The PDK used here is ASAP7 with modified .lib files: the timing, capacitance and power values were changed, while the .lef, .gds and wire RC files are unchanged. All results below are for the modified .lib, and differ from what the original PDK gives.

File: src/rtl/pattern_sequencer.sv
// Pattern sequencer: walks a gate through num_pat input patterns and counts
// mismatches against a fault-free reference. Optional MISR: PATTERN_SEQUENCER_SIG_EN.
module pattern_sequencer #(
   parameter int PAT_W  = 2,
   parameter int CNT_W  = 8,
   parameter int SETTLE = 1
) (
   input  logic             clk,
   input  logic             rst_n,
   input  logic             start,
   input  logic             abort,
   input  logic [CNT_W-1:0] num_pat,
   output logic [PAT_W-1:0] pattin,
   input  logic             dut_o,
   input  logic             gold_o,
   output logic             busy,
   output logic             done,
   output logic [CNT_W-1:0] fail_cnt,
   output logic [CNT_W-1:0] first_fail
`ifdef PATTERN_SEQUENCER_SIG_EN
   ,
   output logic [15:0]      signature
`endif
);

   localparam logic [2:0] S_IDLE    = 3'd0;
   localparam logic [2:0] S_APPLY   = 3'd1;
   localparam logic [2:0] S_SETTLE  = 3'd2;
   localparam logic [2:0] S_CAPTURE = 3'd3;
   localparam logic [2:0] S_DONE    = 3'd4;

   localparam logic [CNT_W-1:0] ALL_ONES    = {CNT_W{1'b1}};
   localparam int               SETTLE_M1   = (SETTLE > 0) ? SETTLE - 1 : 0;
   localparam logic [3:0]       SETTLE_LD   = SETTLE_M1[3:0];
   localparam logic             SETTLE_ZERO = (SETTLE == 0);

`ifdef PATTERN_SEQUENCER_SIG_EN
   // Galois MISR step for x^16+x^12+x^5+1.
   function automatic logic [15:0] misr_step(input logic [15:0] s, input logic d);
      logic fb;
      fb = s[15] ^ d;
      misr_step = {s[14:0], 1'b0} ^ (fb ? 16'h1021 : 16'h0000);
   endfunction

   logic [15:0] sig_q, sig_d;
`endif

   logic [2:0]       state_q, state_d;
   logic [CNT_W-1:0] idx_q, idx_d;
   logic [CNT_W-1:0] num_q, num_d;
   logic [3:0]       cnt_q, cnt_d;
   logic [CNT_W-1:0] fail_q, fail_d;
   logic [CNT_W-1:0] first_q, first_d;
   logic             busy_q, busy_d;
   logic             done_q, done_d;
   logic [CNT_W:0]   idx_nxt_s;
   logic             mism_s;

   // Next-state and datapath update for the run sequencer.
   always_comb begin
      state_d   = state_q;
      idx_d     = idx_q;
      num_d     = num_q;
      cnt_d     = cnt_q;
      fail_d    = fail_q;
      first_d   = first_q;
`ifdef PATTERN_SEQUENCER_SIG_EN
      sig_d     = sig_q;
`endif
      idx_nxt_s = {1'b0, idx_q} + {{CNT_W{1'b0}}, 1'b1};
      mism_s    = dut_o ^ gold_o;
      case (state_q)
         S_IDLE: begin
            if (start) begin
               idx_d   = {CNT_W{1'b0}};
               fail_d  = {CNT_W{1'b0}};
               first_d = ALL_ONES;
               num_d   = num_pat;
`ifdef PATTERN_SEQUENCER_SIG_EN
               sig_d   = 16'h0000;
`endif
               if (num_pat == {CNT_W{1'b0}}) begin
                  state_d = S_DONE;
               end else begin
                  state_d = S_APPLY;
               end
            end else begin
               state_d = S_IDLE;
            end
         end
         S_APPLY: begin
            if (abort) begin
               state_d = S_IDLE;
            end else if (SETTLE_ZERO) begin
               state_d = S_CAPTURE;
            end else begin
               state_d = S_SETTLE;
               cnt_d   = SETTLE_LD;
            end
         end
         S_SETTLE: begin
            if (abort) begin
               state_d = S_IDLE;
            end else if (cnt_q == 4'd0) begin
               state_d = S_CAPTURE;
            end else begin
               cnt_d = cnt_q - 4'd1;
            end
         end
         S_CAPTURE: begin
            // Abort wins over the capture so counters stay frozen.
            if (abort) begin
               state_d = S_IDLE;
            end else begin
               if (mism_s) begin
                  if (fail_q != ALL_ONES) begin
                     fail_d = fail_q + {{(CNT_W-1){1'b0}}, 1'b1};
                  end else begin
                     fail_d = fail_q;
                  end
                  if (first_q == ALL_ONES) begin
                     first_d = idx_q;
                  end else begin
                     first_d = first_q;
                  end
               end else begin
                  fail_d = fail_q;
               end
`ifdef PATTERN_SEQUENCER_SIG_EN
               sig_d = misr_step(sig_q, dut_o);
`endif
               if (idx_nxt_s < {1'b0, num_q}) begin
                  idx_d   = idx_nxt_s[CNT_W-1:0];
                  state_d = S_APPLY;
               end else begin
                  state_d = S_DONE;
               end
            end
         end
         S_DONE:  state_d = S_IDLE;
         default: state_d = S_IDLE;
      endcase
      busy_d = (state_d != S_IDLE);
      done_d = (state_d == S_DONE);
   end

   // State and output registers.
   always_ff @(posedge clk or negedge rst_n) begin
      if (!rst_n) begin
         state_q <= S_IDLE;
         idx_q   <= {CNT_W{1'b0}};
         num_q   <= {CNT_W{1'b0}};
         cnt_q   <= 4'd0;
         fail_q  <= {CNT_W{1'b0}};
         first_q <= ALL_ONES;
         busy_q  <= 1'b0;
         done_q  <= 1'b0;
`ifdef PATTERN_SEQUENCER_SIG_EN
         sig_q   <= 16'h0000;
`endif
      end else begin
         state_q <= state_d;
         idx_q   <= idx_d;
         num_q   <= num_d;
         cnt_q   <= cnt_d;
         fail_q  <= fail_d;
         first_q <= first_d;
         busy_q  <= busy_d;
         done_q  <= done_d;
`ifdef PATTERN_SEQUENCER_SIG_EN
         sig_q   <= sig_d;
`endif
      end
   end

   assign pattin     = idx_q[PAT_W-1:0];
   assign busy       = busy_q;
   assign done       = done_q;
   assign fail_cnt   = fail_q;
   assign first_fail = first_q;
`ifdef PATTERN_SEQUENCER_SIG_EN
   assign signature  = sig_q;
`endif

endmodule
File: config.mk
export PLATFORM = asap7
export DESIGN_NAME = pattern_sequencer
export DESIGN_NICKNAME = d
export VERILOG_FILES = /design/src/rtl/pattern_sequencer.sv
export SDC_FILE = /design/constraint.sdc
export NUM_CORES = 1
export LEC_CHECK = 0
export ABC_CLOCK_PERIOD_IN_PS = 420
export CAP_MARGIN = 20
export CELL_PAD_IN_SITES_DETAIL_PLACEMENT = 1
export CELL_PAD_IN_SITES_GLOBAL_PLACEMENT = 2
export CORE_ASPECT_RATIO = 1.2
export CORE_MARGIN = 2.5
export CORE_UTILIZATION = 38
export CORNER = TC
export DETAILED_ROUTE_END_ITERATION = 8
export DONT_BUFFER_PORTS = 1
export PLACE_DENSITY_LB_ADDON = 0.1
export SETUP_SLACK_MARGIN = 40.0
export SLEW_MARGIN = 0
export SYNTH_ARGS = -nofsm -noshare
export SYNTH_HDL_FRONTEND = slang
export SYNTH_SLANG_ARGS = --single-unit
export TC_NLDM_LIB_FILES = /design/modified/asap7sc7p5t_AO_RVT_TT_nldm_211120.lib /design/modified/asap7sc7p5t_INVBUF_RVT_TT_nldm_220122.lib /design/modified/asap7sc7p5t_OA_RVT_TT_nldm_211120.lib /design/modified/asap7sc7p5t_SIMPLE_RVT_TT_nldm_211120.lib /design/modified/asap7sc7p5t_SEQ_RVT_TT_nldm_220123.lib
File: constraint.sdc
# times in ps, capacitances in fF
create_clock -name clk -period 420 [get_ports clk]
set_clock_uncertainty 5 [all_clocks]
set_input_delay 0 -clock clk [delete_from_list [all_inputs] [get_ports clk]]
set_output_delay 0 -clock clk [all_outputs]
set_load 1 [all_outputs]
File: asap7_excerpts/config.mk
# Excerpt of asap7/config.mk
# The design's config.mk overrides what is set with ?=.
export DONT_USE_CELLS          = *x1p*_ASAP7* *xp*_ASAP7*
export DONT_USE_CELLS          += SDF* ICG*
export MIN_ROUTING_LAYER       ?= M2
export MIN_CLK_ROUTING_LAYER   ?= M4
export MAX_ROUTING_LAYER       ?= M7
File: asap7_excerpts/tech.lef
# Excerpt of asap7/lef/asap7_tech_1x_201209.lef
LAYER M2
  TYPE ROUTING ;
  DIRECTION HORIZONTAL ;
  WIDTH 0.018 ;
  PITCH 0.045 0.036 ;
END M2
LAYER M3
  TYPE ROUTING ;
  DIRECTION VERTICAL ;
  PITCH 0.036 ;
  WIDTH 0.018 ;
END M3
LAYER M4
  TYPE ROUTING ;
  DIRECTION HORIZONTAL ;
  PITCH 0.048 ;
  WIDTH 0.024 ;
END M4
LAYER M5
  TYPE ROUTING ;
  DIRECTION VERTICAL ;
  PITCH 0.048 ;
  WIDTH 0.024 ;
END M5
LAYER M6
  TYPE ROUTING ;
  DIRECTION HORIZONTAL ;
  PITCH 0.064 ;
  WIDTH 0.032 ;
END M6
LAYER M7
  TYPE ROUTING ;
  DIRECTION VERTICAL ;
  PITCH 0.064 ;
  WIDTH 0.032 ;
  TYPE ROUTING ;
  DIRECTION VERTICAL ;
END M7
# Excerpt of asap7/lef/asap7sc7p5t_28_R_1x_220121a.lef
SITE asap7sc7p5t
  CLASS CORE ;
  SIZE 0.054 BY 0.270 ;
END asap7sc7p5t
File: asap7_excerpts/setRC.tcl
# Excerpt of asap7/setRC.tcl
# Resistance in kohm and capacitance in fF, per um of wire. Final timing uses extracted values instead.
set_layer_rc -layer M2 -resistance 4.62311E-02 -capacitance 1.84542E-01
set_layer_rc -layer M3 -resistance 3.63251E-02 -capacitance 1.53955E-01
set_layer_rc -layer M4 -resistance 2.03083E-02 -capacitance 1.89434E-01
set_layer_rc -layer M5 -resistance 1.93005E-02 -capacitance 1.71593E-01
set_layer_rc -layer M6 -resistance 1.18619E-02 -capacitance 1.76146E-01
set_layer_rc -layer M7 -resistance 1.25311E-02 -capacitance 1.47030E-01
set_wire_rc -signal -resistance 3.23151E-02 -capacitance 1.73323E-01
set_wire_rc -clock -resistance 5.13971E-02 -capacitance 1.44549E-01
File: asap7_excerpts/modified/cells.lib
/* modified .lib: these are not the original PDK's values */
/* Excerpt of the modified library that the flow read. It holds, for a selection of cell families,
   the type with the most total area after synthesis of run 1. Some cells of the worst setup path
   after synthesis of run 1 are included. Delay tables are given for some arcs of that path, cut to
   the rows and columns near its slews and loads. Where several tables fit an arc's edges, the
   slowest sets its delay; tables that set no delay on this path are left out. The other tables are
   samples, cut to their first index points. All files have the units and conditions of the first.
   Everything else is left out. */
/* /design/modified/asap7sc7p5t_AO_RVT_TT_nldm_211120.lib (modified) */
library (asap7sc7p5t_AO_RVT_TT_nldm_211120) {
  delay_model : table_lookup;
  capacitive_load_unit (1,ff);
  leakage_power_unit : "1pW";
  time_unit : "1ps";
  voltage_unit : "1V";
  nom_voltage : 0.7;
  lu_table_template (delay_template_7x7_x1) {
    variable_1 : input_net_transition;
    variable_2 : total_output_net_capacitance;
  }
  power_lut_template (power_template_7x7_x1) {
    variable_1 : input_transition_time;
    variable_2 : total_output_net_capacitance;
  }
  cell (AO21x1_ASAP7_75t_R) {
    area : 0.08748;
    leakage_power () {
      value : 55.8132;
    }
    pin (Y) {
      direction : output;
      function : "(A1 * A2) + (B)";
      max_capacitance : 46.08;
      internal_power () {
        related_pin : "B";
        when : "(!A1 * !A2)";
        rise_power (power_template_7x7_x1) {
          index_1 ("5, 10, 20");
          index_2 ("0.72, 1.44");
          values ( \
            "0.15464, 0.160843", \
            "0.148275, 0.154128", \
            "0.142039, 0.146971" \
          );
        }
      }
    }
    pin (A1) {
      direction : input;
      capacitance : 0.544905;
    }
    pin (A2) {
      direction : input;
      capacitance : 0.55862;
    }
    pin (B) {
      direction : input;
      capacitance : 0.559322;
    }
  }
  cell (AO221x1_ASAP7_75t_R) {
    area : 0.1458;
    pin (Y) {
      direction : output;
      function : "(A1 * A2) + (B1 * B2) + (C)";
      max_capacitance : 46.08;
      timing () {
        related_pin : "B1";
        timing_sense : positive_unate;
        timing_type : combinational;
        when : "(A1 * !A2 * B2 * !C)";
        cell_rise (delay_template_7x7_x1) {
          index_1 ("20, 40");
          index_2 ("0.72, 1.44, 2.88");
          values ( \
            "27.3894, 31.0828, 37.4785", \
            "32.9568, 36.722, 43.15" \
          );
        }
      }
    }
    pin (A1) {
      direction : input;
      capacitance : 0.462472;
    }
    pin (A2) {
      direction : input;
      capacitance : 0.428854;
    }
    pin (B1) {
      direction : input;
      capacitance : 0.507479;
    }
    pin (B2) {
      direction : input;
      capacitance : 0.475255;
    }
    pin (C) {
      direction : input;
      capacitance : 0.472025;
    }
  }
}
/* /design/modified/asap7sc7p5t_INVBUF_RVT_TT_nldm_220122.lib (modified) */
library (asap7sc7p5t_INVBUF_RVT_TT_nldm_211120) {
  lu_table_template (delay_template_7x7_x1) {
    variable_1 : input_net_transition;
    variable_2 : total_output_net_capacitance;
  }
  power_lut_template (power_template_7x7_x1) {
    variable_1 : input_transition_time;
    variable_2 : total_output_net_capacitance;
  }
  cell (BUFx2_ASAP7_75t_R) {
    area : 0.0729;
    leakage_power () {
      value : 99.591;
    }
    pin (Y) {
      direction : output;
      function : "A";
      max_capacitance : 92.16;
    }
    pin (A) {
      direction : input;
      capacitance : 0.395366;
    }
  }
  cell (BUFx6f_ASAP7_75t_R) {
    area : 0.1458;
    pin (Y) {
      direction : output;
      function : "A";
      max_capacitance : 184.32;
      timing () {
        related_pin : "A";
        timing_sense : positive_unate;
        timing_type : combinational;
        cell_fall (delay_template_7x7_x1) {
          index_1 ("10, 20, 40");
          index_2 ("2.88, 5.76, 11.52");
          values ( \
            "27.2361, 30.7017, 36.5035", \
            "32.741, 36.1575, 41.9599", \
            "42.0015, 45.5875, 51.5915" \
          );
        }
      }
    }
    pin (A) {
      direction : input;
      capacitance : 0.890124;
    }
  }
  cell (INVx1_ASAP7_75t_R) {
    area : 0.04374;
    leakage_power () {
      value : 18.4172;
    }
    pin (Y) {
      direction : output;
      function : "!A";
      max_capacitance : 46.08;
      timing () {
        related_pin : "A";
        timing_sense : negative_unate;
        timing_type : combinational;
        cell_rise (delay_template_7x7_x1) {
          index_1 ("5, 10, 20");
          index_2 ("0.72, 1.44");
          values ( \
            "5.87108, 8.36506", \
            "7.39446, 9.87351", \
            "9.85422, 12.9783" \
          );
        }
      }
      internal_power () {
        related_pin : "A";
        rise_power (power_template_7x7_x1) {
          index_1 ("5, 10");
          index_2 ("0.72, 1.44, 2.88");
          values ( \
            "0.162912, 0.167174, 0.170054", \
            "0.155758, 0.159779, 0.16101" \
          );
        }
      }
    }
    pin (A) {
      direction : input;
      capacitance : 0.638526;
    }
  }
}
/* /design/modified/asap7sc7p5t_OA_RVT_TT_nldm_211120.lib (modified) */
library (asap7sc7p5t_OA_RVT_TT_nldm_211120) {
  lu_table_template (delay_template_7x7_x1) {
    variable_1 : input_net_transition;
    variable_2 : total_output_net_capacitance;
  }
  cell (OA21x2_ASAP7_75t_R) {
    area : 0.10206;
    leakage_power () {
      value : 94.2457;
    }
    pin (Y) {
      direction : output;
      function : "(A1 * B) + (A2 * B)";
      max_capacitance : 92.16;
      timing () {
        related_pin : "A1";
        timing_sense : positive_unate;
        timing_type : combinational;
        cell_rise (delay_template_7x7_x1) {
          index_1 ("10, 20, 40, 80");
          index_2 ("1.44, 2.88");
          values ( \
            "34.955, 40.6517", \
            "40.0718, 45.6821", \
            "48.7021, 54.4337", \
            "60.5923, 66.478" \
          );
        }
      }
      timing () {
        related_pin : "B";
        timing_sense : positive_unate;
        timing_type : combinational;
        when : "(A1 * !A2)";
        cell_rise (delay_template_7x7_x1) {
          index_1 ("10, 20");
          index_2 ("2.88, 5.76");
          values ( \
            "41.2604, 51.1695", \
            "44.7989, 54.69" \
          );
        }
      }
    }
    pin (A1) {
      direction : input;
      capacitance : 0.443747;
    }
    pin (A2) {
      direction : input;
      capacitance : 0.467913;
    }
    pin (B) {
      direction : input;
      capacitance : 0.458123;
    }
  }
}
/* /design/modified/asap7sc7p5t_SIMPLE_RVT_TT_nldm_211120.lib (modified) */
library (asap7sc7p5t_SIMPLE_RVT_TT_nldm_211120) {
  lu_table_template (delay_template_7x7_x1) {
    variable_1 : input_net_transition;
    variable_2 : total_output_net_capacitance;
  }
  cell (AND3x1_ASAP7_75t_R) {
    area : 0.08748;
    leakage_power () {
      value : 61.4636;
    }
    pin (Y) {
      direction : output;
      function : "(A * B * C)";
      max_capacitance : 46.08;
      timing () {
        related_pin : "A";
        timing_sense : positive_unate;
        timing_type : combinational;
        cell_rise (delay_template_7x7_x1) {
          index_1 ("5, 10, 20");
          index_2 ("0.72, 1.44");
          values ( \
            "17.7416, 20.8053", \
            "18.7912, 21.8932", \
            "21.1127, 24.1256" \
          );
        }
      }
    }
    pin (A) {
      direction : input;
      capacitance : 0.513087;
    }
    pin (B) {
      direction : input;
      capacitance : 0.481123;
    }
    pin (C) {
      direction : input;
      capacitance : 0.480492;
    }
  }
  cell (MAJx2_ASAP7_75t_R) {
    area : 0.13122;
    leakage_power () {
      value : 121.917;
    }
    pin (Y) {
      direction : output;
      function : "(A * B) + (A * C) + (B * C)";
      max_capacitance : 92.16;
      timing () {
        related_pin : "A";
        timing_sense : positive_unate;
        timing_type : combinational;
        cell_rise (delay_template_7x7_x1) {
          index_1 ("5, 10");
          index_2 ("1.44, 2.88, 5.76");
          values ( \
            "20.7162, 24.3922, 30.6338", \
            "22.1264, 25.7951, 32.0364" \
          );
        }
      }
    }
    pin (A) {
      direction : input;
      capacitance : 0.436261;
    }
    pin (B) {
      direction : input;
      capacitance : 0.823228;
    }
    pin (C) {
      direction : input;
      capacitance : 0.700077;
    }
  }
  cell (NAND2x1_ASAP7_75t_R) {
    area : 0.08748;
    leakage_power () {
      value : 44.7054;
    }
    pin (Y) {
      direction : output;
      function : "(!A) + (!B)";
      max_capacitance : 46.08;
      timing () {
        related_pin : "A";
        timing_sense : negative_unate;
        timing_type : combinational;
        cell_rise (delay_template_7x7_x1) {
          index_1 ("5, 10");
          index_2 ("0.72, 1.44, 2.88");
          values ( \
            "10.3771, 13.3413, 19.1228", \
            "12.0925, 15.154, 20.9162" \
          );
        }
      }
    }
    pin (A) {
      direction : input;
      capacitance : 0.752539;
    }
    pin (B) {
      direction : input;
      capacitance : 0.752652;
    }
  }
  cell (NOR2x1_ASAP7_75t_R) {
    area : 0.08748;
    leakage_power () {
      value : 31.1839;
    }
    pin (Y) {
      direction : output;
      function : "(!A * !B)";
      max_capacitance : 46.08;
      timing () {
        related_pin : "A";
        timing_sense : negative_unate;
        timing_type : combinational;
        cell_rise (delay_template_7x7_x1) {
          index_1 ("5, 10, 20");
          index_2 ("0.72, 1.44");
          values ( \
            "11.8701, 15.4584", \
            "13.7931, 17.4097", \
            "16.8464, 20.8708" \
          );
        }
      }
    }
    pin (A) {
      direction : input;
      capacitance : 0.86117;
    }
    pin (B) {
      direction : input;
      capacitance : 0.874775;
    }
  }
  cell (OR3x1_ASAP7_75t_R) {
    area : 0.08748;
    leakage_power () {
      value : 63.2234;
    }
    pin (Y) {
      direction : output;
      function : "(A) + (B) + (C)";
      max_capacitance : 46.08;
    }
    pin (A) {
      direction : input;
      capacitance : 0.550103;
    }
    pin (B) {
      direction : input;
      capacitance : 0.514348;
    }
    pin (C) {
      direction : input;
      capacitance : 0.514614;
    }
  }
  cell (OR3x2_ASAP7_75t_R) {
    area : 0.10206;
    pin (Y) {
      direction : output;
      function : "(A) + (B) + (C)";
      max_capacitance : 92.16;
      timing () {
        related_pin : "C";
        timing_sense : positive_unate;
        timing_type : combinational;
        cell_fall (delay_template_7x7_x1) {
          index_1 ("5, 10, 20");
          index_2 ("2.88, 5.76, 11.52");
          values ( \
            "55.6465, 65.0346, 80.7337", \
            "57.2579, 66.624, 82.3421", \
            "60.1352, 69.5486, 85.2527" \
          );
        }
      }
    }
    pin (A) {
      direction : input;
      capacitance : 0.550058;
    }
    pin (B) {
      direction : input;
      capacitance : 0.512534;
    }
    pin (C) {
      direction : input;
      capacitance : 0.539837;
    }
  }
  cell (TIEHIx1_ASAP7_75t_R) {
    area : 0.04374;
    leakage_power () {
      value : 0.385807;
    }
    pin (H) {
      direction : output;
      function : "1";
    }
  }
  cell (XNOR2x1_ASAP7_75t_R) {
    area : 0.17496;
    pin (Y) {
      direction : output;
      function : "(A * B) + (!A * !B)";
      max_capacitance : 46.08;
      timing () {
        related_pin : "B";
        timing_sense : negative_unate;
        timing_type : combinational;
        when : "!A";
        cell_rise (delay_template_7x7_x1) {
          index_1 ("20, 40");
          index_2 ("0.72, 1.44");
          values ( \
            "16.6281, 20.3475", \
            "20.8793, 25.2968" \
          );
        }
      }
    }
    pin (A) {
      direction : input;
      capacitance : 1.54995;
    }
    pin (B) {
      direction : input;
      capacitance : 1.54668;
    }
  }
  cell (XNOR2x2_ASAP7_75t_R) {
    area : 0.16038;
    leakage_power () {
      value : 137.191;
    }
    pin (Y) {
      direction : output;
      function : "(A * B) + (!A * !B)";
      max_capacitance : 92.16;
    }
    pin (A) {
      direction : input;
      capacitance : 0.992108;
    }
    pin (B) {
      direction : input;
      capacitance : 0.959155;
    }
  }
}
/* /design/modified/asap7sc7p5t_SEQ_RVT_TT_nldm_220123.lib (modified) */
library (asap7sc7p5t_SEQ_RVT_TT_nldm_220123) {
  lu_table_template (delay_template_7x7) {
    variable_1 : input_net_transition;
    variable_2 : total_output_net_capacitance;
  }
  power_lut_template (passive_power_template_7x1) {
    variable_1 : input_transition_time;
  }
  cell (DFFASRHQNx1_ASAP7_75t_R) {
    area : 0.37908;
    leakage_power () {
      value : 132.735;
    }
    pin (QN) {
      direction : output;
      function : "IQN";
      max_capacitance : 46.08;
      timing () {
        related_pin : "CLK";
        timing_sense : non_unate;
        timing_type : rising_edge;
        cell_fall (delay_template_7x7) {
          index_1 ("5, 10, 20");
          index_2 ("0.72, 1.44, 2.88");
          values ( \
            "50.2236, 55.8077, 64.5275", \
            "51.8667, 57.4636, 66.1876", \
            "55.0898, 60.6882, 69.414" \
          );
        }
      }
    }
    pin (CLK) {
      direction : input;
      capacitance : 0.384206;
      internal_power () {
        when : "(!D * !RESETN * !SETN * !QN)";
        rise_power (passive_power_template_7x1) {
          index_1 ("5, 10");
          values ( \
            "0.397851, 0.393521" \
          );
        }
      }
    }
    pin (D) {
      direction : input;
      capacitance : 0.466194;
    }
    pin (RESETN) {
      direction : input;
      capacitance : 0.614026;
    }
    pin (SETN) {
      direction : input;
      capacitance : 0.895944;
    }
    ff (IQN,IQNN) {
      clear : "!SETN";
      clocked_on : "CLK";
      next_state : "!D";
      preset : "!RESETN";
    }
  }
}
Results with the modified .lib:
* Word-level counts from Yosys, hierarchy flattened *
Index checks and enable logic that the tools add are counted.

storage, ports and cells
  output and inout bits = 20
  word-level logic and storage cells = 64
  register bits after elaboration = 41
  input port bits = 14

operators by class
  magnitude comparators = 1
  reduce and logical (&&, ||, !) cells = 11
  add/sub/neg operators = 3
  bitwise logic cells = 1
  mux-type cells = 25
  eq/ne operators = 15

operator list
  operator               count
  $mux W8                10
  $pmux W8 S2            3
  $mux W3                6
  $ne A2 B2 Y1 const B   9
  $mux W4                3
  $pmux W3 S4            1
  $reduce_and A5 Y1      2
  $add A8 B1 Y9 const B  1
  $lt A9 B8 Y1           1
  $add A8 B1 Y8 const B  1
  $eq A8 B8 Y1 const B   1
  $logic_not A8 Y1       1
  $ne A8 B8 Y1 const B   1
  $pmux W4 S2            1
  $reduce_and A4 Y1      2
  $eq A3 B2 Y1 const B   2
  $logic_not A4 Y1       1
  $reduce_bool A2 Y1     2
  $sub A4 B1 Y4 const B  1
  $eq A3 B1 Y1 const B   1
  $eq A3 B3 Y1 const B   1
  $logic_not A3 Y1       1
  $reduce_bool A3 Y1     1
  $mux W2                1
  2 further kinds        2

* Depth between registers and ports, before layout *
Gate-level depths: netlist of run 1.

  word-level depth = 6
  depth in mapped cells = 9
  depth with buffers taken out = 7

* Worst setup path before layout of run 1 *
No wires, ideal clock.

  path type = register -> register
  start point = reg idx_q[0]
  end point = reg idx_q[1]
  period minus slack after synthesis = 472.3 ps
  data required time = 394.9 ps
  path slack = -52.3 ps
  buffers on the path = 2
  stages on the path, launching flop included = 10
  library setup time = 20.1 ps
  arrival = 447.2 ps
  cells stage by stage = DFFASRHQNx1 BUFx6f OR5x1 BUFx6f OR3x2 XNOR2x1 OA222x2 OA21x2 OA21x2 AO221x1

between the ends
  word-level cells in the longest chain between the ends = 4
  elaborated cells on any way between the ends = 7
  classes of those cells = 1 x add/sub; 1 x order compare; 1 x eq/ne; 3 x mux; 1 x reduce/logical

ends and longest elaborated chain
  element                                                     line  RTL
  from (decl)                                                 49    logic [CNT_W-1:0] idx_q, idx_d;
  from (signal assigned)                                      151   idx_q <= {CNT_W{1'b0}};
  from (signal assigned)                                      163   idx_q <= idx_d;
  $add A8 B1 Y9 (*)                                           70    idx_nxt_s = {1'b0, idx_q} + {{CNT_W{1'b0}}, 1'b1};
  $lt A9 B8 Y1 or $mux W8 (tied branches)                     132   if (idx_nxt_s < {1'b0, num_q}) begin
  $ne A2 B2 Y1 (no line) or $mux W8 (tied branches)           n/a
  $reduce_and A4 Y1 (no line) or $pmux W8 S2 (tied branches)  n/a

Mark *: on every way between the ends. The rest lies on a longest branch, timed or not. The select of a mux whose other input is x is not followed.
A chain may end at the register's enable or synchronous reset.

* Final worst setup path of run 1 *
  start point = reg idx_q[1]
  end point = reg idx_q[4]

The elaborated chain is that of the path after synthesis.

* Cells and area after synthesis of run 1, for the excerpt's cell types *
instances and area
  cell type                      count  area of all instances (um^2)
  DFFASRHQNx1                    40     15.163
  AO21x1                         23     2.012
  INVx1                          36     1.575
  NOR2x1                         16     1.400
  AND3x1                         10     0.875
  OR3x1                          9      0.787
  BUFx2                          10     0.729
  OA21x2                         6      0.612
  XNOR2x2                        3      0.481
  AO221x1                        3      0.437
  NAND2x1                        5      0.437
  BUFx6f                         2      0.292
  XNOR2x1                        1      0.175
  MAJx2                          1      0.131
  OR3x2                          1      0.102
  TIEHIx1                        1      0.044
  types not in the excerpt (17)  67     7.829
  total                          234    33.082

* Cell delays on the worst setup path before layout of run 1 *
No wires, ideal clock.

launch
  path type = register -> register
  launch clock arrival = 0.0 ps

arc by arc
  cell type    pins     edges       input transition (ps)  load capacitance (fF)  cell delay (ps)  arrival at the output (ps)
  DFFASRHQNx1  CLK->QN  rise->fall  0.0                    0.89                   49.9             49.9
  BUFx6f       A->Y     fall->fall  21.8                   5.35                   36.5             86.4
  OR5x1        E->Y     fall->fall  16.9                   0.89                   69.4             155.9
  BUFx6f       A->Y     fall->fall  24.9                   4.02                   36.4             192.2
  OR3x2        C->Y     fall->fall  14.9                   3.87                   61.9             254.1
  XNOR2x1      B->Y     fall->rise  32.6                   0.44                   17.7             271.8
  OA222x2      C1->Y    rise->rise  19.4                   0.46                   52.4             324.2
  OA21x2       B->Y     rise->rise  17.7                   3.92                   47.6             371.7
  OA21x2       A1->Y    rise->rise  35.1                   1.93                   48.6             420.3
  AO221x1      B1->Y    rise->rise  23.0                   0.47                   26.9             447.2

at the end point
  arrival = 447.2 ps
  data required time = 394.9 ps
  path slack = -52.3 ps

Results with the modified .lib:
==> run summary, run 1 <==
• 40 — TritonCTS Sinks
• idx_q[4] — Worst Setup EP
• 2443 — via count of the first global-routing pass
• 124.6 ps — Tightest Pin Transition
• BUFx2_ASAP7_75t_R — Clock Tree Root
• true — unrepaired setup endpoints after global routing
• 0.4584 — area fraction of the dominant cell type after synthesis
• setup timing — violations in the final reports
• 205.7 µm² — Total Die Area
• -63.29 ps — final critical-path setup slack
• 761 µm — total wire length after detailed routing
• 234 — number of instances in the synthesized netlist
• 0.6106 — Max transition margin
• 37 — Row Count
• BUFx2_ASAP7_75t_R — commonest non-fill, non-tap cell in the layout
• 1227 µm — wire length of the first global-routing pass
• DFFASRHQNx1_ASAP7_75t_R — primary flip-flop cell chosen by synthesis mapping
• 1 — Buf+Inv Stages, Crit Path
• 41 — largest net degree at the start of global routing
• 34 — I/O pins
• 0.3906 — Initial Util
• 40 — Yosys reg bits
• 0.5181 — final weighted congestion of routability-driven global placement
• 1.000 — async set or reset register ratio after synthesis
• 0.3364 — fraction of final layout cells with drive strength greater than 1
• 7 — CP Max Fanout
• 344 — Total Nets Final
• DFFASRHQNx1_ASAP7_75t_R — library cell with the largest summed area after synthesis
• 13.52 µm — die span in x
• 555.9 µW — total power
• 0 — Residual DRC
• 544 ps — data arrival time of the worst path
• 0 — gr ovfl total
• 2069 MHz — highest achievable clock rate
• 0 — Diodes inserted
• 19.99 nW — leakage power summed over all cells
• DFFASRHQNx1_ASAP7_75t_R 46%, AO21x1_ASAP7_75t_R 6.1%, INVx1_ASAP7_75t_R 4.8% — main area contributors after synthesis
• 28.96% — synthesis-to-layout area growth
• 5 — TritonCTS buffer count
• 1.151 — crit share post-route
• 48 ps — Worst-path clk slew
• 0 — Final Hold Vio Count
• idx_q[1] — launch point of the critical path
• 10 — Finish-stage setup viols
• 3134 µV — Peak VDD IR
• 84.70 µm² — core area
• register — startpoint types
• 1.884 µm — drt wl/cell
• 47 x BUFx2_ASAP7_75t_R, 40 x DFFASRHQNx1_ASAP7_75t_R, 40 x TIEHIx1_ASAP7_75t_R — top library cells by usage in the layout, fill and taps aside
• idx_q[4] — endpoint of the worst-slack reg-to-reg timing path
• 0.1414 µm² — per-instance average area after synthesis
• 2 — H-tree depth reported by CTS
• 538.7 µm — HPWL Detailed
• -63 ps — setup slack of the most critical reg-to-reg path
• 95 — detailed router's first-iteration violation count
• 604 — fillcell total
• complete, but fails checks — status
• built — TritonCTS clock tree
• DFFASRHQNx1_ASAP7_75t_R — slowest stage cell on the critical path
• idx_q[1] — startpoint of the lowest-slack register-to-register path
• 404 — number of standard cells in the layout, taps in and fillers out
• BUFx6f > OR4x1 > XNOR2x2 > OA222x2 > OA222x2 > OA21x2 > OA21x2 > AO32x1 — cell-by-cell listing of the critical path
• register to register — class of the most critical setup path
• 0 — count of pins over their slew limit
• 483.3 ps — clock period minus final worst setup slack
• 0.4584 — sequential area share after synthesis
• 2432 — vias post-DR
• 349 — cell count after placement
• input port to register — path category of the worst min-delay check
• 82 ps — latest clock arrival within the worst-skew pair
• 8 — number of cells on the worst reg-to-reg path
• compound AO/OA/AOI/OAI gates — gate family responsible for the most delay along the worst path
• 3.324 ps — post-route worst hold slack
• 8 — total stage count of the critical path
• 33.08 µm² — summed instance area of the synthesized netlist
• 15.22 µm — die boundary height
• 13030 mW/mm² — pwr/cell area
• 33 — Cell variety after synth
• 2 — maximum buffer depth of the clock tree
• 0.04656 — gr usage total
• 6.020 — mean number of vias per cell
• 74 ps — largest stage delay on the critical path
• 0 — max-capacitance violation count
• 3 — number of optimization iterations in the first detailed-route pass
• 480 ps — required time worst endpoint
• register — type of element capturing the critical path
• 1 — number of synthesis warnings
• 0 — residual antenna-violating net count after detailed routing
• 0 — count of input and output buffers
[synthesized netlist by cell type (all sizes together), types with 2 or more instances]
cell type,number
OAI21,5
DFFASRHQN,40
AO32,5
AO21,23
BUF,14
AOI21,4
OA222,2
NAND2,5
NOR2,16
OR4,6
OA211,5
OR2,8
AOI22,7
OR5,6
OA21,6
XOR2,2
NOR3,2
AND3,10
XNOR2,4
AND2,9
INV,36
OR3,10
AO221,3
[tightest hold or removal path, stage by stage]
cell and delay, ps:
BUFx2_ASAP7_75t_R 22, AND4x1_ASAP7_75t_R 58, NOR2x1_ASAP7_75t_R 30
[layer usage]
| metal | vias to the layer above | global-route usage | part of all wire | wire, µm |
|---|---|---|---|---|
| M7 | - | 0 | 0 | 0 |
| M6 | 0 | 0 | 0 | 0 |
| M5 | 0 | 0.01691 | 0.039 | 30 |
| M4 | 21 | 0.02231 | 0.091 | 69 |
| M3 | 75 | 0.09583 | 0.50 | 382 |
| M2 | 1382 | 0.09177 | 0.37 | 278 |
| M1 | 954 | - | - | - |
[sequential cells by signal, summed over array words and instances (netlist names)]
name        cells
busy            1
fail_cnt        8
done            1
state_q         2
num_q           8
first_fail      8
cnt_q           4
idx_q           8
[cell families (layout without fill, tap and decap cells)]
logic type	Yosys count	in the layout	share of synthesized area
AO/OA/AOI/OAI	62	62	0.2120
XOR/XNOR	6	6	0.02953
adder cells (fa/ha/maj)	1	1	0.003967
buffers and inverters	50	107	0.08374
flip-flops	40	40	0.4584
other	1	40	0.001322
AND/OR/NAND/NOR	74	74	0.2111
[metrics by stage]
stage / instance area [µm²] / util / worst slack [ps] / TNS (ps)
2_1_floorplan: 35.01 / - / -51.50 / -441.5
3_3_place_gp: 38.14 / 0.4503 / -59.34 / -512.7
3_5_place_dp: 38.14 / 0.4503 / -62.78 / -533.5
4_1_cts: 42.66 / 0.5037 / -66.40 / -551.4
5_1_grt: 42.66 / 0.5037 / -75.24 / -672.2
6_report: 42.66 / 0.5037 / -63.29 / -527.6
[worst min-delay path by stage]
stage | slack [ps] | start | cells after the start | to
after CTS | 0.07 | start | 3 | fail_cnt[7]
after global routing | 1 | start | 3 | fail_cnt[7]
after detailed placement | -26 | rst_n | 0 | first_fail[2]
final | 3 | start | 3 | fail_cnt[7]
after floorplan | -31 | rst_n | 0 | first_fail[0]
after global placement | -25 | rst_n | 0 | first_fail[2]
[power by group]
part / internal [mW] / total [mW] / switching (mW)
clock: 0.0173 / 0.0486 / 0.0313
sequential: 0.201 / 0.233 / 0.0321
combinational: 0.182 / 0.274 / 0.0917
total: 0.401 / 0.556 / 0.155
[cell type report]
class                      instances  area, µm²  share of cell area
sequential                        40      15.16              0.3554
clock buffer                       6     0.4374             0.01025
multi-input combinational        143      15.16              0.3554
clock inverter                     1    0.05832            0.001367
timing repair buffer              64      6.342              0.1487
tap                               74      2.158             0.05058
tie                               40      1.750             0.04101
inverter                          36      1.589             0.03725
[what timing repair did]
action                                  CTS  global route
pin swaps                                 8            10
setup buffers                             5             0
endpoints found under the hold margin    74             0
endpoints found under the setup margin   12            11
hold buffers                             43             0
Note: power is estimated with default switching activity, not from simulation.
==> run 2: changes to the inputs <==
--- a/config.mk
+++ b/config.mk
@@ -10,7 +10,6 @@
 export CELL_PAD_IN_SITES_DETAIL_PLACEMENT = 1
 export CELL_PAD_IN_SITES_GLOBAL_PLACEMENT = 2
 export CORE_ASPECT_RATIO = 1.2
-export CORE_MARGIN = 2.5
 export CORE_UTILIZATION = 38
 export CORNER = TC
 export DETAILED_ROUTE_END_ITERATION = 8
Results with the modified .lib:
==> run summary, run 2 (same netlist as run 1, synthesis figures left out) <==
• 0.3906 — Initial Util
• 30.37% — synthesis-to-layout area growth
• 157.6 µW — switching power of the nets
• built — TritonCTS clock tree
• 2075 MHz — highest achievable clock rate
• 5 — number of optimization iterations in the first detailed-route pass
• 481 ps — required time worst endpoint
• 0.406 — sequential share of power
• 0 — Final Hold Vio Count
• 481.9 ps — clock period minus final worst setup slack
• 0 — Residual DRC
• 2489 — via count of the first global-routing pass
• 82 ps — latest clock arrival within the worst-skew pair
• 176.3 ps — Tightest Pin Transition
• BUFx2_ASAP7_75t_R — Clock Tree Root
• 10 — Finish-stage setup viols
• register — type of element capturing the critical path
• 0 — count of pins over their slew limit
• 20.57 nW — leakage power summed over all cells
• 6.069 — mean number of vias per cell
• 7 — CP Max Fanout
• -61.86 ps — final critical-path setup slack
• 43.13 µm² — final design instance area without fill
• 40 — TritonCTS Sinks
• 0 — residual antenna-violating net count after detailed routing
• 2792 µV — Peak VDD IR
• 2 — maximum buffer depth of the clock tree
• 51 x BUFx2_ASAP7_75t_R, 40 x DFFASRHQNx1_ASAP7_75t_R, 40 x TIEHIx1_ASAP7_75t_R — top library cells by usage in the layout, fill and taps aside
• register to register — class of the most critical setup path
• register — startpoint types
• 0.5152 — final weighted congestion of routability-driven global placement
• 2476 — vias post-DR
• input port to asynchronous set/reset pin — path category of the worst min-delay check
• 0 — Diodes inserted
• 37 — Row Count
• 496.7 µm — HPWL Detailed
• 716 µm — total wire length after detailed routing
• 0.3443 — fraction of final layout cells with drive strength greater than 1
• 38.29 µm² — area after detailed placement
• 575.9 µW — total power
• 34 — I/O pins
• 12.22 µm — die boundary height
• 0.2737 — Sw Ratio
• 0.5092 — utilization of the core after routing
• 1147 µm — wire length of the first global-routing pass
• 31 — largest net degree at the start of global routing
• 418.2 µW — internal power
• complete, but fails checks — status
• 0 — gr ovfl total
• 1.755 µm — drt wl/cell
• 0 — count of input and output buffers
• 49 — detailed router's first-iteration violation count
• setup timing — violations in the final reports
• 0.474 — share of power burned in combinational logic
• 2 — H-tree depth reported by CTS
• 347 — Total Nets Final
• 543 ps — data arrival time of the worst path
• 5 — TritonCTS buffer count
• 0 — max-capacitance violation count
• 13350 mW/mm² — pwr/cell area
• 84.70 µm² — core area
• 0.06987 — gr usage total
• 0.4492 — Max transition margin
• true — unrepaired setup endpoints after global routing
• 53 ps — Worst-path clk slew
• 0.120 — proportion of power drawn by the clock network
• 10.52 µm — die span in x
• BUFx2_ASAP7_75t_R — commonest non-fill, non-tap cell in the layout
• 128.5 µm² — Total Die Area
• 1.147 — crit share post-route
-- run 2: changes by cell type in the layout (fill, tap and decap cells not counted), sizes merged --
cell  change
BUF       +4
-- run 2: routing by layer --
| layer | routed length (µm) | track usage | up-vias |
|---|---|---|---|
| M1 | - | - | 962 |
| M2 | 280 | 0.1469 | 1405 |
| M3 | 370 | 0.1520 | 90 |
| M4 | 50 | 0.02302 | 19 |
| M5 | 15 | 0.01689 | 0 |
| M6 | 0 | 0 | 0 |
| M7 | 0 | 0 | - |
-- run 2: cell type report --
cell class / instances / area [µm²]
Tap cell: 74 / 2.158
Fill cell: 613 / 41.57
Sequential cell: 40 / 15.16
Multi-Input combinational cell: 143 / 15.16
Inverter: 36 / 1.589
Clock buffer: 7 / 0.7582
Clock inverter: 1 / 0.05832
Tie cell: 40 / 1.750
Timing Repair Buffer: 67 / 6.488
-- run 2: power groups by stage --
stage	registers (mW)	logic (mW)	clock network, mW
after floorplan	0.231	0.219	0
after global placement	0.240	0.240	0
after detailed placement	0.240	0.241	0
after CTS	0.234	0.273	0.0701
after global routing	0.237	0.285	0.0731
final	0.234	0.273	0.0691
-- run 2: through the flow --
stage,setup slack (ps),hold slack (ps),TNS [ps],instances
2_1_floorplan,-51.50,-30.60,-441.5,273
3_3_place_gp,-51.61,-24.68,-452.0,350
3_5_place_dp,-57.09,-24.85,-492.2,350
4_1_cts,-62.20,0.5874,-507.8,406
5_1_grt,-72.87,1.396,-636.9,408
6_report,-61.86,5.262,-508.1,408
-- run 2: critical path: stages (launching register included) --
cell and delay [ps]:
DFFASRHQNx1_ASAP7_75t_R 81, OR5x1_ASAP7_75t_R 85, BUFx6f_ASAP7_75t_R 42, XNOR2x2_ASAP7_75t_R 35, AO32x1_ASAP7_75t_R 27, OA222x2_ASAP7_75t_R 54, OA21x2_ASAP7_75t_R 54, OA21x2_ASAP7_75t_R 55
AO32x1_ASAP7_75t_R 27
-- run 2: worst paths after layout --
check,start,end,slack (ps),depth (start not counted)
min in group clk,num_pat[1],done,5,5
hold / removal,rst_n,first_fail[7],5,4
max in group asynchronous,rst_n,idx_q[0],269,5
hold reg to reg,cnt_q[3],cnt_q[3],48,1
setup / recovery,idx_q[1],idx_q[4],-62,8
setup reg to reg,idx_q[1],idx_q[4],-62,8
-- run 2: timing repair --
item	CTS	global route
hold buffers	45	0
hold endpoints to repair	75	0
resized for setup	0	1
setup endpoints to repair	12	12
setup buffers	3	2
pin swaps	10	2
==> run 3: changes to the inputs <==
--- a/config.mk
+++ b/config.mk
@@ -6,15 +6,13 @@
 export NUM_CORES = 1
 export LEC_CHECK = 0
 export ABC_CLOCK_PERIOD_IN_PS = 420
+export BUFFER_PORTS_ARGS = -buffer_cell BUFx2_ASAP7_75t_R
 export CAP_MARGIN = 20
-export CELL_PAD_IN_SITES_DETAIL_PLACEMENT = 1
-export CELL_PAD_IN_SITES_GLOBAL_PLACEMENT = 2
 export CORE_ASPECT_RATIO = 1.2
-export CORE_UTILIZATION = 38
+export CORE_UTILIZATION = 52
 export CORNER = TC
 export DETAILED_ROUTE_END_ITERATION = 8
-export DONT_BUFFER_PORTS = 1
-export PLACE_DENSITY_LB_ADDON = 0.1
+export PLACE_DENSITY = 0.77
 export SETUP_SLACK_MARGIN = 40.0
 export SLEW_MARGIN = 0
 export SYNTH_ARGS = -nofsm -noshare
Results with the modified .lib:
==> run summary, run 3 (same netlist as run 1, synthesis figures left out) <==
• complete, but fails checks — status
• setup timing — violations in the final reports
• 34 — I/O pins
• input port to register — path category of the worst min-delay check
• num_pat[0] — Min-Delay Startpoint
• OA21x2_ASAP7_75t_R — Most common cell on crit path
• 21.74 nW — leakage power summed over all cells
• 7 — number of cells on the worst reg-to-reg path
• 70 x BUFx2_ASAP7_75t_R, 40 x DFFASRHQNx1_ASAP7_75t_R, 40 x TIEHIx1_ASAP7_75t_R — top library cells by usage in the layout, fill and taps aside
• -54 ps — setup slack of the most critical reg-to-reg path
• OR5x1_ASAP7_75t_R — slowest stage cell on the critical path
• 448.5 µm — HPWL Detailed
• 12820 mW/mm² — pwr/cell area
• 0 — Diodes inserted
• 32 — largest net degree at the start of global routing
• 69 — detailed router's first-iteration violation count
• 415 — number of standard cells in the layout, taps in and fillers out
• 10 — Finish-stage setup viols
• 0 — post-cts gate resize count
• 80 ps — latest clock arrival within the worst-skew pair
• OR5x1 > OR3x2 > XNOR2x1 > OA222x2 > OA21x2 > OA21x2 > AO32x1 — cell-by-cell listing of the critical path
• 0 — max-capacitance violation count
• 0.5414 — final weighted congestion of routability-driven global placement
• 0 — count of pins over their slew limit
• 370 — cell count after placement
• BUFx2_ASAP7_75t_R — Clock Tree Root
• 40 — TritonCTS Sinks
• 62.52 µm² — core area
• built — TritonCTS clock tree
• 0.3732 — fraction of final layout cells with drive strength greater than 1
• 1.129 — crit share post-route
• 474.1 ps — clock period minus final worst setup slack
• 32.39% — synthesis-to-layout area growth
• 232 µm — wire length the detailed router placed on M2
• 10.74 µm — die boundary height
• 630 µm — total wire length after detailed routing
• done — endpoint of the worst hold-timing path
• 0.7006 — utilization of the core after routing
• -451.7 ps — aggregate negative setup slack
• 0.4050 — Max transition margin
• register — type of element capturing the critical path
• 2 — H-tree depth reported by CTS
• 0.5292 — Initial Util
• register to register — class of the most critical setup path
• 4 — number of optimization iterations in the first detailed-route pass
• compound AO/OA/AOI/OAI gates — gate family responsible for the most delay along the worst path
• 9.281 µm — die span in x
• 7 — CP Max Fanout
• 372 — fillcell total
• 2449 — via count of the first global-routing pass
• -54.14 ps — final critical-path setup slack
• 190.4 ps — Tightest Pin Transition
• 5 — TritonCTS buffer count
• 364 — Total Nets Final
• 1083 µm — wire length of the first global-routing pass
• 46 ps — Worst-path clk slew
• 0.08459 — gr usage total
• 532 ps — data arrival time of the worst path
• 478 ps — required time worst endpoint
• 2109 MHz — highest achievable clock rate
• idx_q[4] — endpoint of the worst-slack reg-to-reg timing path
• 5 — worst hold stages
• 48 µm — M4 wire len
• 2 — maximum buffer depth of the clock tree
• 328 µm — M3 layer wire length in the routed design
• register — startpoint types
• BUFx2_ASAP7_75t_R — commonest non-fill, non-tap cell in the layout
• 33 — count of input and output buffers
• 0 — residual antenna-violating net count after detailed routing
• 0 — Final Hold Vio Count
• 32 — Row Count
• 0 — Buf+Inv Stages, Crit Path
• 1.518 µm — drt wl/cell
• 96 ps — largest stage delay on the critical path
• 0 — gr ovfl total
• 6.149 — mean number of vias per cell
• 2552 — vias post-DR
• 2192 µV — Peak VDD IR
• 99.65 µm² — Total Die Area
• 0 — Residual DRC
• true — unrepaired setup endpoints after global routing
• idx_q[1] — startpoint of the lowest-slack register-to-register path
• idx_q[1] — launch point of the critical path
==> run 3: changes by cell type in the layout (fill, tap and decap cells not counted), sizes merged <==
cell / change
BUF: +18
INV: -1
==> run 3: worst reg2reg max path: cells and delay by family, from the launching register on <==
family	cells	stage delay [ps]
xor+xnor	1	19
simple gates	2	172
flops	1	75
compound gates	4	187
==> run 3: area by class of cell <==
class	count	area, µm²	share of cell area
tie	40	1.750	0.03995
timing repair buffer	84	7.655	0.1748
clock buffer	8	0.6269	0.01431
multi-input combinational	143	15.16	0.3462
tap	64	1.866	0.04261
inverter	36	1.575	0.03595
sequential	40	15.16	0.3462
==> run 3: power breakdown <==
part           switching, mW  leakage (nW)  total, mW  internal (mW)
Sequential            0.0313          2.99      0.233          0.201
Clock                 0.0295         0.448     0.0534         0.0240
Combinational         0.0931          18.3      0.275          0.182
Total                  0.154          21.7      0.561          0.408
==> run 3: worst max-delay path by stage <==
stage,depth (start not counted),endpoint
after floorplan,9,idx_q[3]
after global placement,7,idx_q[3]
after detailed placement,7,idx_q[4]
after CTS,7,idx_q[4]
after global routing,7,idx_q[3]
final,7,idx_q[4]
==> run 3: stage by stage <==
stage               power, mW  instance area (µm²)  setup WS, ps  hold slack (ps)
floorplan              0.4505                35.01        -51.50           -30.60
global placement       0.4812                39.96        -47.36            29.91
detailed placement     0.4836                39.96        -52.98            30.30
CTS                    0.5611                43.58        -56.00           0.3192
global route           0.5798                43.80        -62.43            1.955
finish                 0.5614                43.80        -54.14            3.308
==> run 3: per-layer routing <==
metal  part of all wire  GRT usage
M7                    0          0
M5                0.032    0.02661
M4                0.076    0.02282
M6                    0          0
M2                 0.37     0.1735
M3                 0.52     0.1872
==> run 3: timing repair <==
action	CTS	global route
hold buffers	29	1
endpoints found under the hold margin	47	1
setup endpoints to repair	11	11
pin swaps	9	6
setup buffers	6	1
